## src/rtl/hazard_pkg.sv

```systemverilog
// hazard_pkg: latency classes, branch opcodes and latency lookup shared by the hazard scoreboard
package hazard_pkg;

    typedef enum logic [1:0] {
        LC_ALU  = 2'd0,
        LC_LOAD = 2'd1,
        LC_MUL  = 2'd2
    } lat_cls_t;

    localparam logic [5:0] OPC_BEQ = 6'b000100;
    localparam logic [5:0] OPC_BNE = 6'b000101;

    // The reserved encoding 2'b11 falls through to the load latency.
    function automatic int lat_of(lat_cls_t c, int lat_alu, int lat_load, int lat_mul);
        return c == LC_ALU ? lat_alu : c == LC_MUL ? lat_mul : lat_load;
    endfunction

endpackage

```

## src/rtl/hazard_scoreboard_if.sv

```systemverilog
// hazard_scoreboard_if: ID-stage request and pipeline-control bundle; stall counters present with HAZARD_STATS_EN
interface hazard_scoreboard_if #(parameter int NUM_REGS = 32);
    import hazard_pkg::*;

    localparam int RW = $clog2(NUM_REGS);

    logic          id_valid;
    logic [5:0]    opc;
    logic [RW-1:0] rs;
    logic [RW-1:0] rt;
    logic          use_rs;
    logic          use_rt;
    logic [RW-1:0] rd;
    logic          rd_we;
    lat_cls_t      lat_cls;
    logic          ext_stall;
    logic          flush;
    logic          PCWrite;
    logic          IFIDWrite;
    logic          SelCtrl;
    logic          hazard;
    logic          issue;
`ifdef HAZARD_STATS_EN
    logic [31:0]   stall_cnt_ld;
    logic [31:0]   stall_cnt_br;

    modport master (
        output id_valid, opc, rs, rt, use_rs, use_rt, rd, rd_we, lat_cls, ext_stall, flush,
        input  PCWrite, IFIDWrite, SelCtrl, hazard, issue, stall_cnt_ld, stall_cnt_br
    );
    modport slave (
        input  id_valid, opc, rs, rt, use_rs, use_rt, rd, rd_we, lat_cls, ext_stall, flush,
        output PCWrite, IFIDWrite, SelCtrl, hazard, issue, stall_cnt_ld, stall_cnt_br
    );
`else
    modport master (
        output id_valid, opc, rs, rt, use_rs, use_rt, rd, rd_we, lat_cls, ext_stall, flush,
        input  PCWrite, IFIDWrite, SelCtrl, hazard, issue
    );
    modport slave (
        input  id_valid, opc, rs, rt, use_rs, use_rt, rd, rd_we, lat_cls, ext_stall, flush,
        output PCWrite, IFIDWrite, SelCtrl, hazard, issue
    );
`endif

endinterface

```

## src/rtl/hazard_reg_timer.sv

```systemverilog
// hazard_reg_timer: per-register countdown until the in-flight result becomes forwardable
module hazard_reg_timer #(
    parameter int CNT_W = 3
) (
    input  logic             clk,
    input  logic             rst,
    input  logic             hold,
    input  logic             load,
    input  logic [CNT_W-1:0] load_val,
    output logic [CNT_W-1:0] cnt
);

    // freeze on hold; a new writer reloads and overrides the decrement
    always_ff @(posedge clk) begin
        if (rst)
            cnt <= '0;
        else if (!hold)
            cnt <= load ? load_val : cnt != '0 ? cnt - 1'b1 : cnt;
    end

endmodule

```

## src/rtl/hazard_scoreboard.sv

```systemverilog
// hazard_scoreboard: per-register timer hazard unit beside ID; stall counters when HAZARD_STATS_EN is defined
module hazard_scoreboard
    import hazard_pkg::*;
#(
    parameter int NUM_REGS = 32,
    parameter int LAT_ALU  = 1,
    parameter int LAT_LOAD = 2,
    parameter int LAT_MUL  = 4,
    parameter int CNT_W    = 3
) (
    input  logic           clk,
    input  logic           rst,
    hazard_scoreboard_if.slave bus
);

    localparam int RW      = $clog2(NUM_REGS);
    localparam int LAT_MAX = LAT_MUL > LAT_LOAD ? (LAT_MUL > LAT_ALU ? LAT_MUL : LAT_ALU)
                                                : (LAT_LOAD > LAT_ALU ? LAT_LOAD : LAT_ALU);

    if (LAT_MAX > 2**CNT_W - 1) begin : g_cnt_w_check
        $error("hazard_scoreboard: CNT_W cannot hold the largest latency");
    end

    logic [CNT_W-1:0] cnt [NUM_REGS];
    logic [CNT_W-1:0] thr;
    logic [CNT_W-1:0] load_val;
    logic             is_br;
    logic             busy_rs;
    logic             busy_rt;
    logic             stall;
    logic             issue;

    assign cnt[0] = '0;

    for (genvar r = 1; r < NUM_REGS; r++) begin : g_timer
        hazard_reg_timer #(.CNT_W(CNT_W)) u_timer (
            .clk      (clk),
            .rst      (rst),
            .hold     (bus.ext_stall),
            .load     (issue && bus.rd_we && bus.rd == RW'(r)),
            .load_val (load_val),
            .cnt      (cnt[r])
        );
    end

    // branches need the value in ID (ready at 0), everything else can take it forwarded into EX (ready at 1)
    always_comb begin
        is_br         = bus.opc == OPC_BEQ || bus.opc == OPC_BNE;
        thr           = is_br ? '0 : CNT_W'(1);
        busy_rs       = bus.use_rs && bus.rs != '0 && cnt[bus.rs] > thr;
        busy_rt       = bus.use_rt && bus.rt != '0 && cnt[bus.rt] > thr;
        stall         = bus.id_valid && !bus.flush && (busy_rs || busy_rt);
        issue         = bus.id_valid && !bus.flush && !stall && !bus.ext_stall;
        load_val      = CNT_W'(lat_of(bus.lat_cls, LAT_ALU, LAT_LOAD, LAT_MUL));
        bus.PCWrite   = !(stall || bus.ext_stall);
        bus.IFIDWrite = !(stall || bus.ext_stall);
        bus.SelCtrl   = !stall;
        bus.hazard    = stall && is_br;
        bus.issue     = issue;
    end

`ifdef HAZARD_STATS_EN
    // saturating stall counters split by cause; frozen cycles are not counted
    always_ff @(posedge clk) begin
        if (rst) begin
            bus.stall_cnt_ld <= '0;
            bus.stall_cnt_br <= '0;
        end else begin
            if (stall && !bus.ext_stall && !is_br && !(&bus.stall_cnt_ld))
                bus.stall_cnt_ld <= bus.stall_cnt_ld + 32'd1;
            if (stall && !bus.ext_stall && is_br && !(&bus.stall_cnt_br))
                bus.stall_cnt_br <= bus.stall_cnt_br + 32'd1;
        end
    end
`endif

endmodule

```

## src/flat_wrapper.sv

```systemverilog
// flat-port wrapper written by rule: the top's interface ports become plain ports
module hazard_scoreboard_flat import hazard_pkg::*;
#(
    parameter int NUM_REGS = 32,
    parameter int LAT_ALU  = 1,
    parameter int LAT_LOAD = 2,
    parameter int LAT_MUL  = 4,
    parameter int CNT_W    = 3
)
  (clk, rst, bus_id_valid, bus_opc, bus_rs, bus_rt, bus_use_rs, bus_use_rt, bus_rd, bus_rd_we, bus_lat_cls, bus_ext_stall, bus_flush, bus_PCWrite, bus_IFIDWrite, bus_SelCtrl, bus_hazard, bus_issue);
  hazard_scoreboard_if #(.NUM_REGS(NUM_REGS)) bus_i ();
  input  logic clk;
  input  logic rst;
  input wire logic [$bits(bus_i.id_valid)-1:0] bus_id_valid;
  input wire logic [$bits(bus_i.opc)-1:0] bus_opc;
  input wire logic [$bits(bus_i.rs)-1:0] bus_rs;
  input wire logic [$bits(bus_i.rt)-1:0] bus_rt;
  input wire logic [$bits(bus_i.use_rs)-1:0] bus_use_rs;
  input wire logic [$bits(bus_i.use_rt)-1:0] bus_use_rt;
  input wire logic [$bits(bus_i.rd)-1:0] bus_rd;
  input wire logic [$bits(bus_i.rd_we)-1:0] bus_rd_we;
  input wire logic [$bits(bus_i.lat_cls)-1:0] bus_lat_cls;
  input wire logic [$bits(bus_i.ext_stall)-1:0] bus_ext_stall;
  input wire logic [$bits(bus_i.flush)-1:0] bus_flush;
  output wire logic [$bits(bus_i.PCWrite)-1:0] bus_PCWrite;
  output wire logic [$bits(bus_i.IFIDWrite)-1:0] bus_IFIDWrite;
  output wire logic [$bits(bus_i.SelCtrl)-1:0] bus_SelCtrl;
  output wire logic [$bits(bus_i.hazard)-1:0] bus_hazard;
  output wire logic [$bits(bus_i.issue)-1:0] bus_issue;
  assign bus_i.id_valid = bus_id_valid;
  assign bus_i.opc = bus_opc;
  assign bus_i.rs = bus_rs;
  assign bus_i.rt = bus_rt;
  assign bus_i.use_rs = bus_use_rs;
  assign bus_i.use_rt = bus_use_rt;
  assign bus_i.rd = bus_rd;
  assign bus_i.rd_we = bus_rd_we;
  assign bus_i.lat_cls = bus_lat_cls;
  assign bus_i.ext_stall = bus_ext_stall;
  assign bus_i.flush = bus_flush;
  assign bus_PCWrite = bus_i.PCWrite;
  assign bus_IFIDWrite = bus_i.IFIDWrite;
  assign bus_SelCtrl = bus_i.SelCtrl;
  assign bus_hazard = bus_i.hazard;
  assign bus_issue = bus_i.issue;
  hazard_scoreboard #(.NUM_REGS(NUM_REGS), .LAT_ALU(LAT_ALU), .LAT_LOAD(LAT_LOAD), .LAT_MUL(LAT_MUL), .CNT_W(CNT_W)) u_core (.clk(clk), .rst(rst), .bus(bus_i));
endmodule
```

## config.mk

```make
export PLATFORM = asap7
export DESIGN_NAME = hazard_scoreboard_flat
export DESIGN_NICKNAME = d
export VERILOG_FILES = /design/src/rtl/hazard_pkg.sv /design/src/rtl/hazard_scoreboard_if.sv /design/src/rtl/hazard_reg_timer.sv /design/src/rtl/hazard_scoreboard.sv /design/src/flat_wrapper.sv
export SDC_FILE = /design/constraint.sdc
export NUM_CORES = 1
export LEC_CHECK = 0
export ABC_AREA = 1
export BUFFER_PORTS_ARGS = -buffer_cell BUFx3_ASAP7_75t_R
export CORE_AREA = 1 1 18.6 18.8
export CORNER = WC
export CTS_BUF_LIST = BUFx4_ASAP7_75t_R
export DETAILED_ROUTE_END_ITERATION = 8
export DIE_AREA = 0 0 19.6 19.8
export PLACE_DENSITY = 0.68
export SYNTH_ARGS = -nofsm -noshare
export SYNTH_HDL_FRONTEND = slang
export SYNTH_SLANG_ARGS = --single-unit
```

## constraint.sdc

```tcl
# times in ps, capacitances in fF
create_clock -name clk -period 1650 [get_ports clk]
set_input_delay 82.5 -clock clk [delete_from_list [all_inputs] [get_ports clk]]
set_output_delay 82.5 -clock clk [all_outputs]
set_load 1 [all_outputs]
```

==> out/metrics.yaml, run 1 <==
antenna_left: 0
initial_core_util_pct: 49.33
vias: 10610
power.share.switching_pct: 47.45
max_flop_register: "u_core.g_timer.u_timer.cnt"
crit_slowest_cell: "BUFx2"
postCtsHoldBufs: 0
clock-sinks: 93
wl_m2_um: 1326
synth.avg_cell_area_um2: 0.1158
critPathLaunch: "bus_rt[0]"
total_power_uw: 435.5
synth_seq_cells: 93
cts_tree: "built"
ys.flop_type: "DFFHQNx1"
largest_register_ffs: 93
cp.required_ps: 1568
reg2regPathDepth: 15
pwr-share-seq_pct: 26.8
routed_wl_um: 3239
worstPathMaxFanout: 22
synth-xor-area-share_pct: 6.545
place_congestion: 0.5738
hp-class: "primary input to register"
worst_setup_path_end_kind: "primary output"
cap_violations: 0
postCtsSetupRepairBufs: 0
combPwrFrac_pct: 66.6
wl_m4_um: 272
grt_max_degree: 48
vias_per_cell: 7.368
seqCellArea_um2: 27.12
critical_path.startpoint_type: "primary input"
grt_use_total_pct: 10.45
syn-num-nets: 1343
cp.arrival_ps: 849
synthAdderAreaFrac_pct: 0
drt-initial-drc-count: 108
rows: 65
path_class: "primary input to primary output"
clk_path_buf_depth: 2
synth-simple-area-share_pct: 31.13
period_needed_ps: 931.4
slew_headroom_pct: 24.00
setup_viol: 0
ctsResizeCount: 0
die_y_um: 19.80
cts_buffers: 9
synth_comb_area_leader: "compound AO/OA/AOI/OAI gates"
slew_viol_final: 0
root_buffer: "BUFx4"
p_sw_uw: 206.6
reg2reg_from: "u_core.g_timer[26].u_timer.cnt[0]"
r2r-end: "u_core.g_timer[16].u_timer.cnt[2]"
path_cells: "BUFx3, INVx2, NAND2x2, NOR2x1, NOR3x1, AOI21x1, AOI21x1, NAND2x1, OAI21x1, NOR2x2, NOR3x2, BUFx2, BUFx3"
syn_to_final_growth_pct: 1.401
synth_cell_types: 33
n_fill_cell: 1666
grt_setup_unrepaired: "no"
grt_pass1_wl_um: 5120
instances_no_fill: 1440
ir_worst_vdd_v: 0.0007086
finalClockSkew_ps: 9.041
portBuffers: 34
grt_overflow: 0
layout.nets: 1336
clkTransAtPathRegs_ps: 47
async_flop_share_pct: 0
finalSetupTns_ps: 0
dieArea_um2: 388.1
drc: 0
synth_compound_area_share_pct: 34.01
core_um2: 308.0
crit_buf_inv: 4
tightest_slew_ps: 243.2
clkPwrFrac_pct: 6.6
fmax_mhz: 1074
r2r_setup_slack_ps: 797
clk_latency_ps: 104
pin_count: 36
dr.pass1.iters: 4
syn-cell-area_um2: 151.9
cts_htree_levels: 3
placed_cells: 1424
hp-start: "rst"
place_hpwl_um: 2337
grt_pass1_vias: 9903
internal_power_uw: 227.2
reg_top3: "u_core.g_timer.u_timer.cnt x93"
crit_family: "buffers and inverters"
powerDensity_nw_per_um2: 2827
wl_per_cell_um: 2.249
status: "finished clean"
p_leak_uw: 1.628
multiInputGateArea_um2: 108.9
route.m3.wl_um: 1597
synthCells: 1312
holdPathEnd: "u_core.g_timer[17].u_timer.cnt[0]"
antenna_cells: 0
fin_crit_sh_pct: 56.45
cpPeakStageDelay_ps: 161
drive_gt1_share_pct: 17.56
holdPathStages: 2
finalHoldViolCount: 0
yosysWarnings: 1
synth-seq-area-share_pct: 17.85
dieWidth_um: 19.60
power by group through the flow:
stage | registers, uW | logic (uW) | clock network, uW
floorplan | 116 | 268 | 0
global placement | 119 | 287 | 0
detailed placement | 119 | 290 | 0
CTS | 117 | 291 | 29.1
global route | 119 | 306 | 31.0
finish | 117 | 290 | 28.8
worst reg2reg max path: stages, from the launching register on:
cell and delay [ps]:
DFFHQNx1 116, INVx1 52, NAND2x1 31, AO21x1 36, AOI21x1 21, OAI21x1 30
AOI21x1 20, OAI21x1 29, NOR2x2 30, NOR3x2 102, BUFx2 162, NAND3x1 78
AOI21x1 64, INVx2 31, NOR2x1 30, NOR2x2 18
per-layer routing:
layer / up-vias / global-route usage, % / share of wire [%]
M7: - / 0 / 0
M6: 0 / 0 / 0
M5: 0 / 1.749 / 1.3
M4: 33 / 1.768 / 8.4
M3: 473 / 21.38 / 49
M2: 5917 / 25.53 / 41
M1: 4187 / - / -
metrics by stage:
step           area, um2  worst slack [ps]  hold WS, ps  utilization (%)
6_report           154.1             718.6        50.26            50.02
5_1_grt            154.1             687.9        49.07            50.02
4_1_cts            154.1             721.4        51.87            50.02
3_5_place_dp       152.7             650.9        118.2            49.56
3_3_place_gp       152.7             656.5        117.1            49.56
2_1_floorplan      151.9              1042        113.0                -
final cells by class:
class                           instances  area share (%)
Clock inverter                          6          0.2461
Inverter                              193           5.745
Tap cell                              130           2.461
Clock buffer                           10          0.6625
Sequential cell                        93           17.60
Multi-Input combinational cell        963           70.70
Timing Repair Buffer                   45           2.584
synth_stat cells, types with 7 or more instances:
| cell | n | area, um2 |
|---|---|---|
| OAI21x1 | 246 | 28.69 |
| NOR2x1 | 190 | 16.62 |
| INVx1 | 174 | 7.611 |
| AOI21x1 | 158 | 18.43 |
| NAND2x1 | 134 | 11.72 |
| DFFHQNx1 | 93 | 27.12 |
| BUFx2 | 37 | 2.697 |
| OR3x1 | 34 | 2.974 |
| XNOR2x2 | 31 | 4.972 |
| XOR2x2 | 31 | 4.972 |
| AND2x2 | 28 | 2.449 |
| NAND3x2 | 23 | 6.707 |
| INVx2 | 17 | 0.9914 |
| NOR2x2 | 17 | 2.479 |
| AO21x1 | 16 | 1.400 |
| NAND3x1 | 11 | 1.764 |
| BUFx12f | 9 | 2.362 |
| BUFx6f | 8 | 1.166 |
| OAI22x1 | 8 | 1.166 |
| OA21x2 | 7 | 0.7144 |
placed cells by master (no fill, tap or decap), types with 4 or more instances in the layout:
| master | synthesis | routed |
|---|---|---|
| AND2x2 | 28 | 28 |
| AND3x1 | 5 | 5 |
| AO21x1 | 16 | 16 |
| AOI211x1 | 4 | 4 |
| AOI21x1 | 158 | 158 |
| BUFx2 | 37 | 7 |
| BUFx3 | 5 | 33 |
| BUFx4 | 1 | 12 |
| DFFHQNx1 | 93 | 93 |
| INVx1 | 174 | 172 |
| INVx2 | 17 | 21 |
| NAND2x1 | 134 | 134 |
| NAND2x2 | 4 | 4 |
| NAND3x1 | 11 | 11 |
| NAND3x2 | 23 | 23 |
| NOR2x1 | 190 | 190 |
| NOR2x2 | 17 | 17 |
| NOR3x1 | 4 | 4 |
| OA21x2 | 7 | 7 |
| OAI21x1 | 246 | 246 |
| OAI22x1 | 8 | 8 |
| OR2x2 | 6 | 6 |
| OR3x1 | 34 | 34 |
| XNOR2x2 | 31 | 31 |
| XOR2x2 | 31 | 31 |
logic make-up (layout without fill, tap and decap cells):
logic type | after synthesis | after routing
AOI/OAI and AO/OA | 443 | 443
xor gates and xnor gates | 62 | 62
buffers and inverters | 256 | 254
DFF | 93 | 93
and+or+nand+nor | 458 | 458
worst max path at each step:
stage	to	slack (ps)	cells after the start
floorplan	u_core.g_timer[4].u_timer.cnt[1]	1042	18
global placement	u_core.g_timer[16].u_timer.cnt[1]	656	17
detailed placement	u_core.g_timer[16].u_timer.cnt[1]	651	17
CTS	bus_issue	721	13
global route	bus_issue	688	13
finish	bus_issue	719	13
Note: power is estimated with default switching activity, not from simulation.
==> inputs of run 2 (changes only) <==
--- a/config.mk
+++ b/config.mk
@@ -5,14 +5,14 @@
 export SDC_FILE = /design/constraint.sdc
 export NUM_CORES = 1
 export LEC_CHECK = 0
-export ABC_AREA = 1
+export ABC_AREA = 0
 export BUFFER_PORTS_ARGS = -buffer_cell BUFx3_ASAP7_75t_R
-export CORE_AREA = 1 1 18.6 18.8
+export CORE_AREA = 1 1 16.8 17
 export CORNER = WC
 export CTS_BUF_LIST = BUFx4_ASAP7_75t_R
 export DETAILED_ROUTE_END_ITERATION = 8
-export DIE_AREA = 0 0 19.6 19.8
-export PLACE_DENSITY = 0.68
+export DIE_AREA = 0 0 17.8 18
+export PLACE_DENSITY = 0.7
 export SYNTH_ARGS = -nofsm -noshare
 export SYNTH_HDL_FRONTEND = slang
 export SYNTH_SLANG_ARGS = --single-unit
==> constraint.sdc (replaced) <==
# times in ps, capacitances in fF
create_clock -name clk -period 776 [get_ports clk]
set_input_delay 38.8 -clock clk [delete_from_list [all_inputs] [get_ports clk]]
set_output_delay 38.8 -clock clk [all_outputs]
set_load 1 [all_outputs]
==> run 2 against run 1 <==
Against the previous run: non-clock buffer count grew 32; synthesized cell count shrank 24%; clock power grew 120%; sequential share of layout area grew 4.0 points; utilization grew 0.98 points; hold slack lost 47 ps; via count shrank 5.3%.
==> out/metrics.yaml, run 2 <==
ys.flop_type: "DFFHQNx1"
synth_seq_cells: 93
drive_gt1_share_pct: 36.28
grt_pass1_wl_um: 4753
powerDensity_nw_per_um2: 1910
portBuffers: 34
initial_core_util_pct: 49.43
vias_per_cell: 8.952
core_um2: 246.9
rows: 58
synth.top_cell.area_share_pct: 22.22
dieArea_um2: 320.4
grt_overflow: 0
status: "finished clean"
pin_count: 36
die_y_um: 18
dr.pass1.iters: 4
multiInputGateArea_um2: 83.18
path_class: "register to primary output"
vias: 10040
synth-seq-area-share_pct: 22.22
place_congestion: 0.5961
dieWidth_um: 17.80
cap_violations: 0
routed_wl_um: 3207
reg_top3: "u_core.g_timer.u_timer.cnt x93"
ir_worst_vdd_v: 0.0009165
antenna_left: 0
final_common_cell: "DFFHQNx1"
worstPathMaxFanout: 40
n_fill_cell: 1328
cp.arrival_ps: 721
synth_cell_types: 46
synth.avg_cell_area_um2: 0.1219
cts_buffers: 9
ys_top_cells_by_count: "93 x DFFHQNx1, 92 x INVx1, 78 x AND2x2, 69 x BUFx2, 60 x AND3x1"
largest_register_ffs: 93
slew_headroom_pct: 6.810
grt_max_degree: 92
antenna_cells: 0
hp-class: "primary input to register"
finalClockSkew_ps: 8.858
slew_viol_final: 0
drc: 0
synth_top_area_cell: "DFFHQNx1"
async_flop_share_pct: 0
cp.required_ps: 737
grt_use_total_pct: 11.81
max_flop_register: "u_core.g_timer.u_timer.cnt"
syn-num-nets: 1032
clkTransAtPathRegs_ps: 48
fmax_mhz: 1316
seqCellArea_um2: 27.15
final_cell_mix: "91 x DFFHQNx1, 89 x INVx1, 78 x AND2x2, 60 x AND3x1, 56 x NAND2x1"
grt_setup_unrepaired: "no"
period_needed_ps: 760.1
synthTopCellsByArea: "DFFHQNx1 22%, OA31x2 6.5%, AND2x2 5.6%, OA211x2 4.4%, AND3x1 4.3%"
root_buffer: "BUFx4"
clk_latency_ps: 102
drt-initial-drc-count: 326
cts_tree: "built"
critical_path.startpoint_type: "register"
tightest_slew_ps: 298.2
synthCells: 1001
wl_per_cell_um: 2.858
syn-cell-area_um2: 122.0
grt_pass1_vias: 8669
fin_crit_sh_pct: 97.94
layout.nets: 1032
yosysWarnings: 1
clock-sinks: 93
syn_to_final_growth_pct: 3.166
p_leak_uw: 1.570
cts_htree_levels: 3
postCtsHoldBufs: 0
worst_setup_path_end_kind: "primary output"
clk_path_buf_depth: 2
synth.most_common_cell: "DFFHQNx1"
finalSetupTns_ps: 0
setup_viol: 0
final_util_pct: 50.99
place_hpwl_um: 2243
finalHoldViolCount: 0
[run 2: layout make-up]
cell class | instances | area share (%)
clock buffers | 9 | 0.7295
clock inverters | 7 | 0.4863
inverters | 95 | 3.393
multi-input cells | 725 | 66.06
flip-flops and latches | 93 | 21.56
well taps | 116 | 2.686
repair buffers | 77 | 5.083
[run 2: worst paths after layout]
check / slack [ps] / startpoint / end / cells after the start
worst max-delay path: 16 / u_core.g_timer[31].u_timer.cnt[1] / bus_PCWrite / 11
worst min-delay path: 3 / bus_ext_stall / u_core.g_timer[14].u_timer.cnt[0] / 2
worst max register to register: 62 / u_core.g_timer[18].u_timer.cnt[1] / u_core.g_timer[7].u_timer.cnt[1] / 11
worst min register to register: 95 / u_core.g_timer[16].u_timer.cnt[2] / u_core.g_timer[16].u_timer.cnt[2] / 1
[run 2: kinds of logic (layout without fill, tap and decap cells)]
group,after synthesis,in the layout,synth area share [%]
xor+xnor,17,17,2.234
compound gates,312,312,34.66
flops,93,93,22.22
simple gates,396,396,31.26
buf+inv,183,188,9.628
[run 2: layer usage]
| metal | wire length, um | up-vias | track usage, % |
|---|---|---|---|
| M2 | 1184 | 5458 | 29.09 |
| M7 | 0 | - | 0 |
| M5 | 47 | 0 | 1.857 |
| M1 | - | 3695 | - |
| M4 | 491 | 45 | 3.988 |
| M6 | 0 | 0 | 0 |
| M3 | 1484 | 846 | 22.65 |
[run 2: metrics by stage]
step	worst slack (ps)	hold WS, ps	total power [uW]	std cells	area (um2)
global placement	79.30	93.55	179.2	1078	122.3
detailed placement	75.50	93.31	179.4	1078	122.3
CTS	3.988	0.3473	238.9	1098	124.1
finish	15.95	3.480	240.5	1122	125.9
floorplan	130.1	88.04	171.9	1001	122.0
global route	0.9509	0.5511	246.0	1122	125.9
[run 2: report_power, final]
part / switching, uW / internal (uW) / total, uW
registers: 4.08 / 113 / 118
logic: 33.5 / 24.3 / 59.1
clock network: 43.3 / 20.3 / 63.6
[run 2: repair_timing]
action                     4_1_cts  5_1_grt
setup endpoints to repair        2        2
pin swaps                        0        1
resized for setup                0        3
setup buffers                    4       24
[run 2: worst max-delay path, cell delays in order, from the launching register on]
cell and delay [ps]:
DFFHQNx1 121, NAND3x1 23, OA211x2 58, OR4x1 60, AO32x1 47, AO22x2 42, NOR2x1 16, BUFx5 65
AND2x4 56, OR3x1 49, AND2x4 40, BUFx3 26
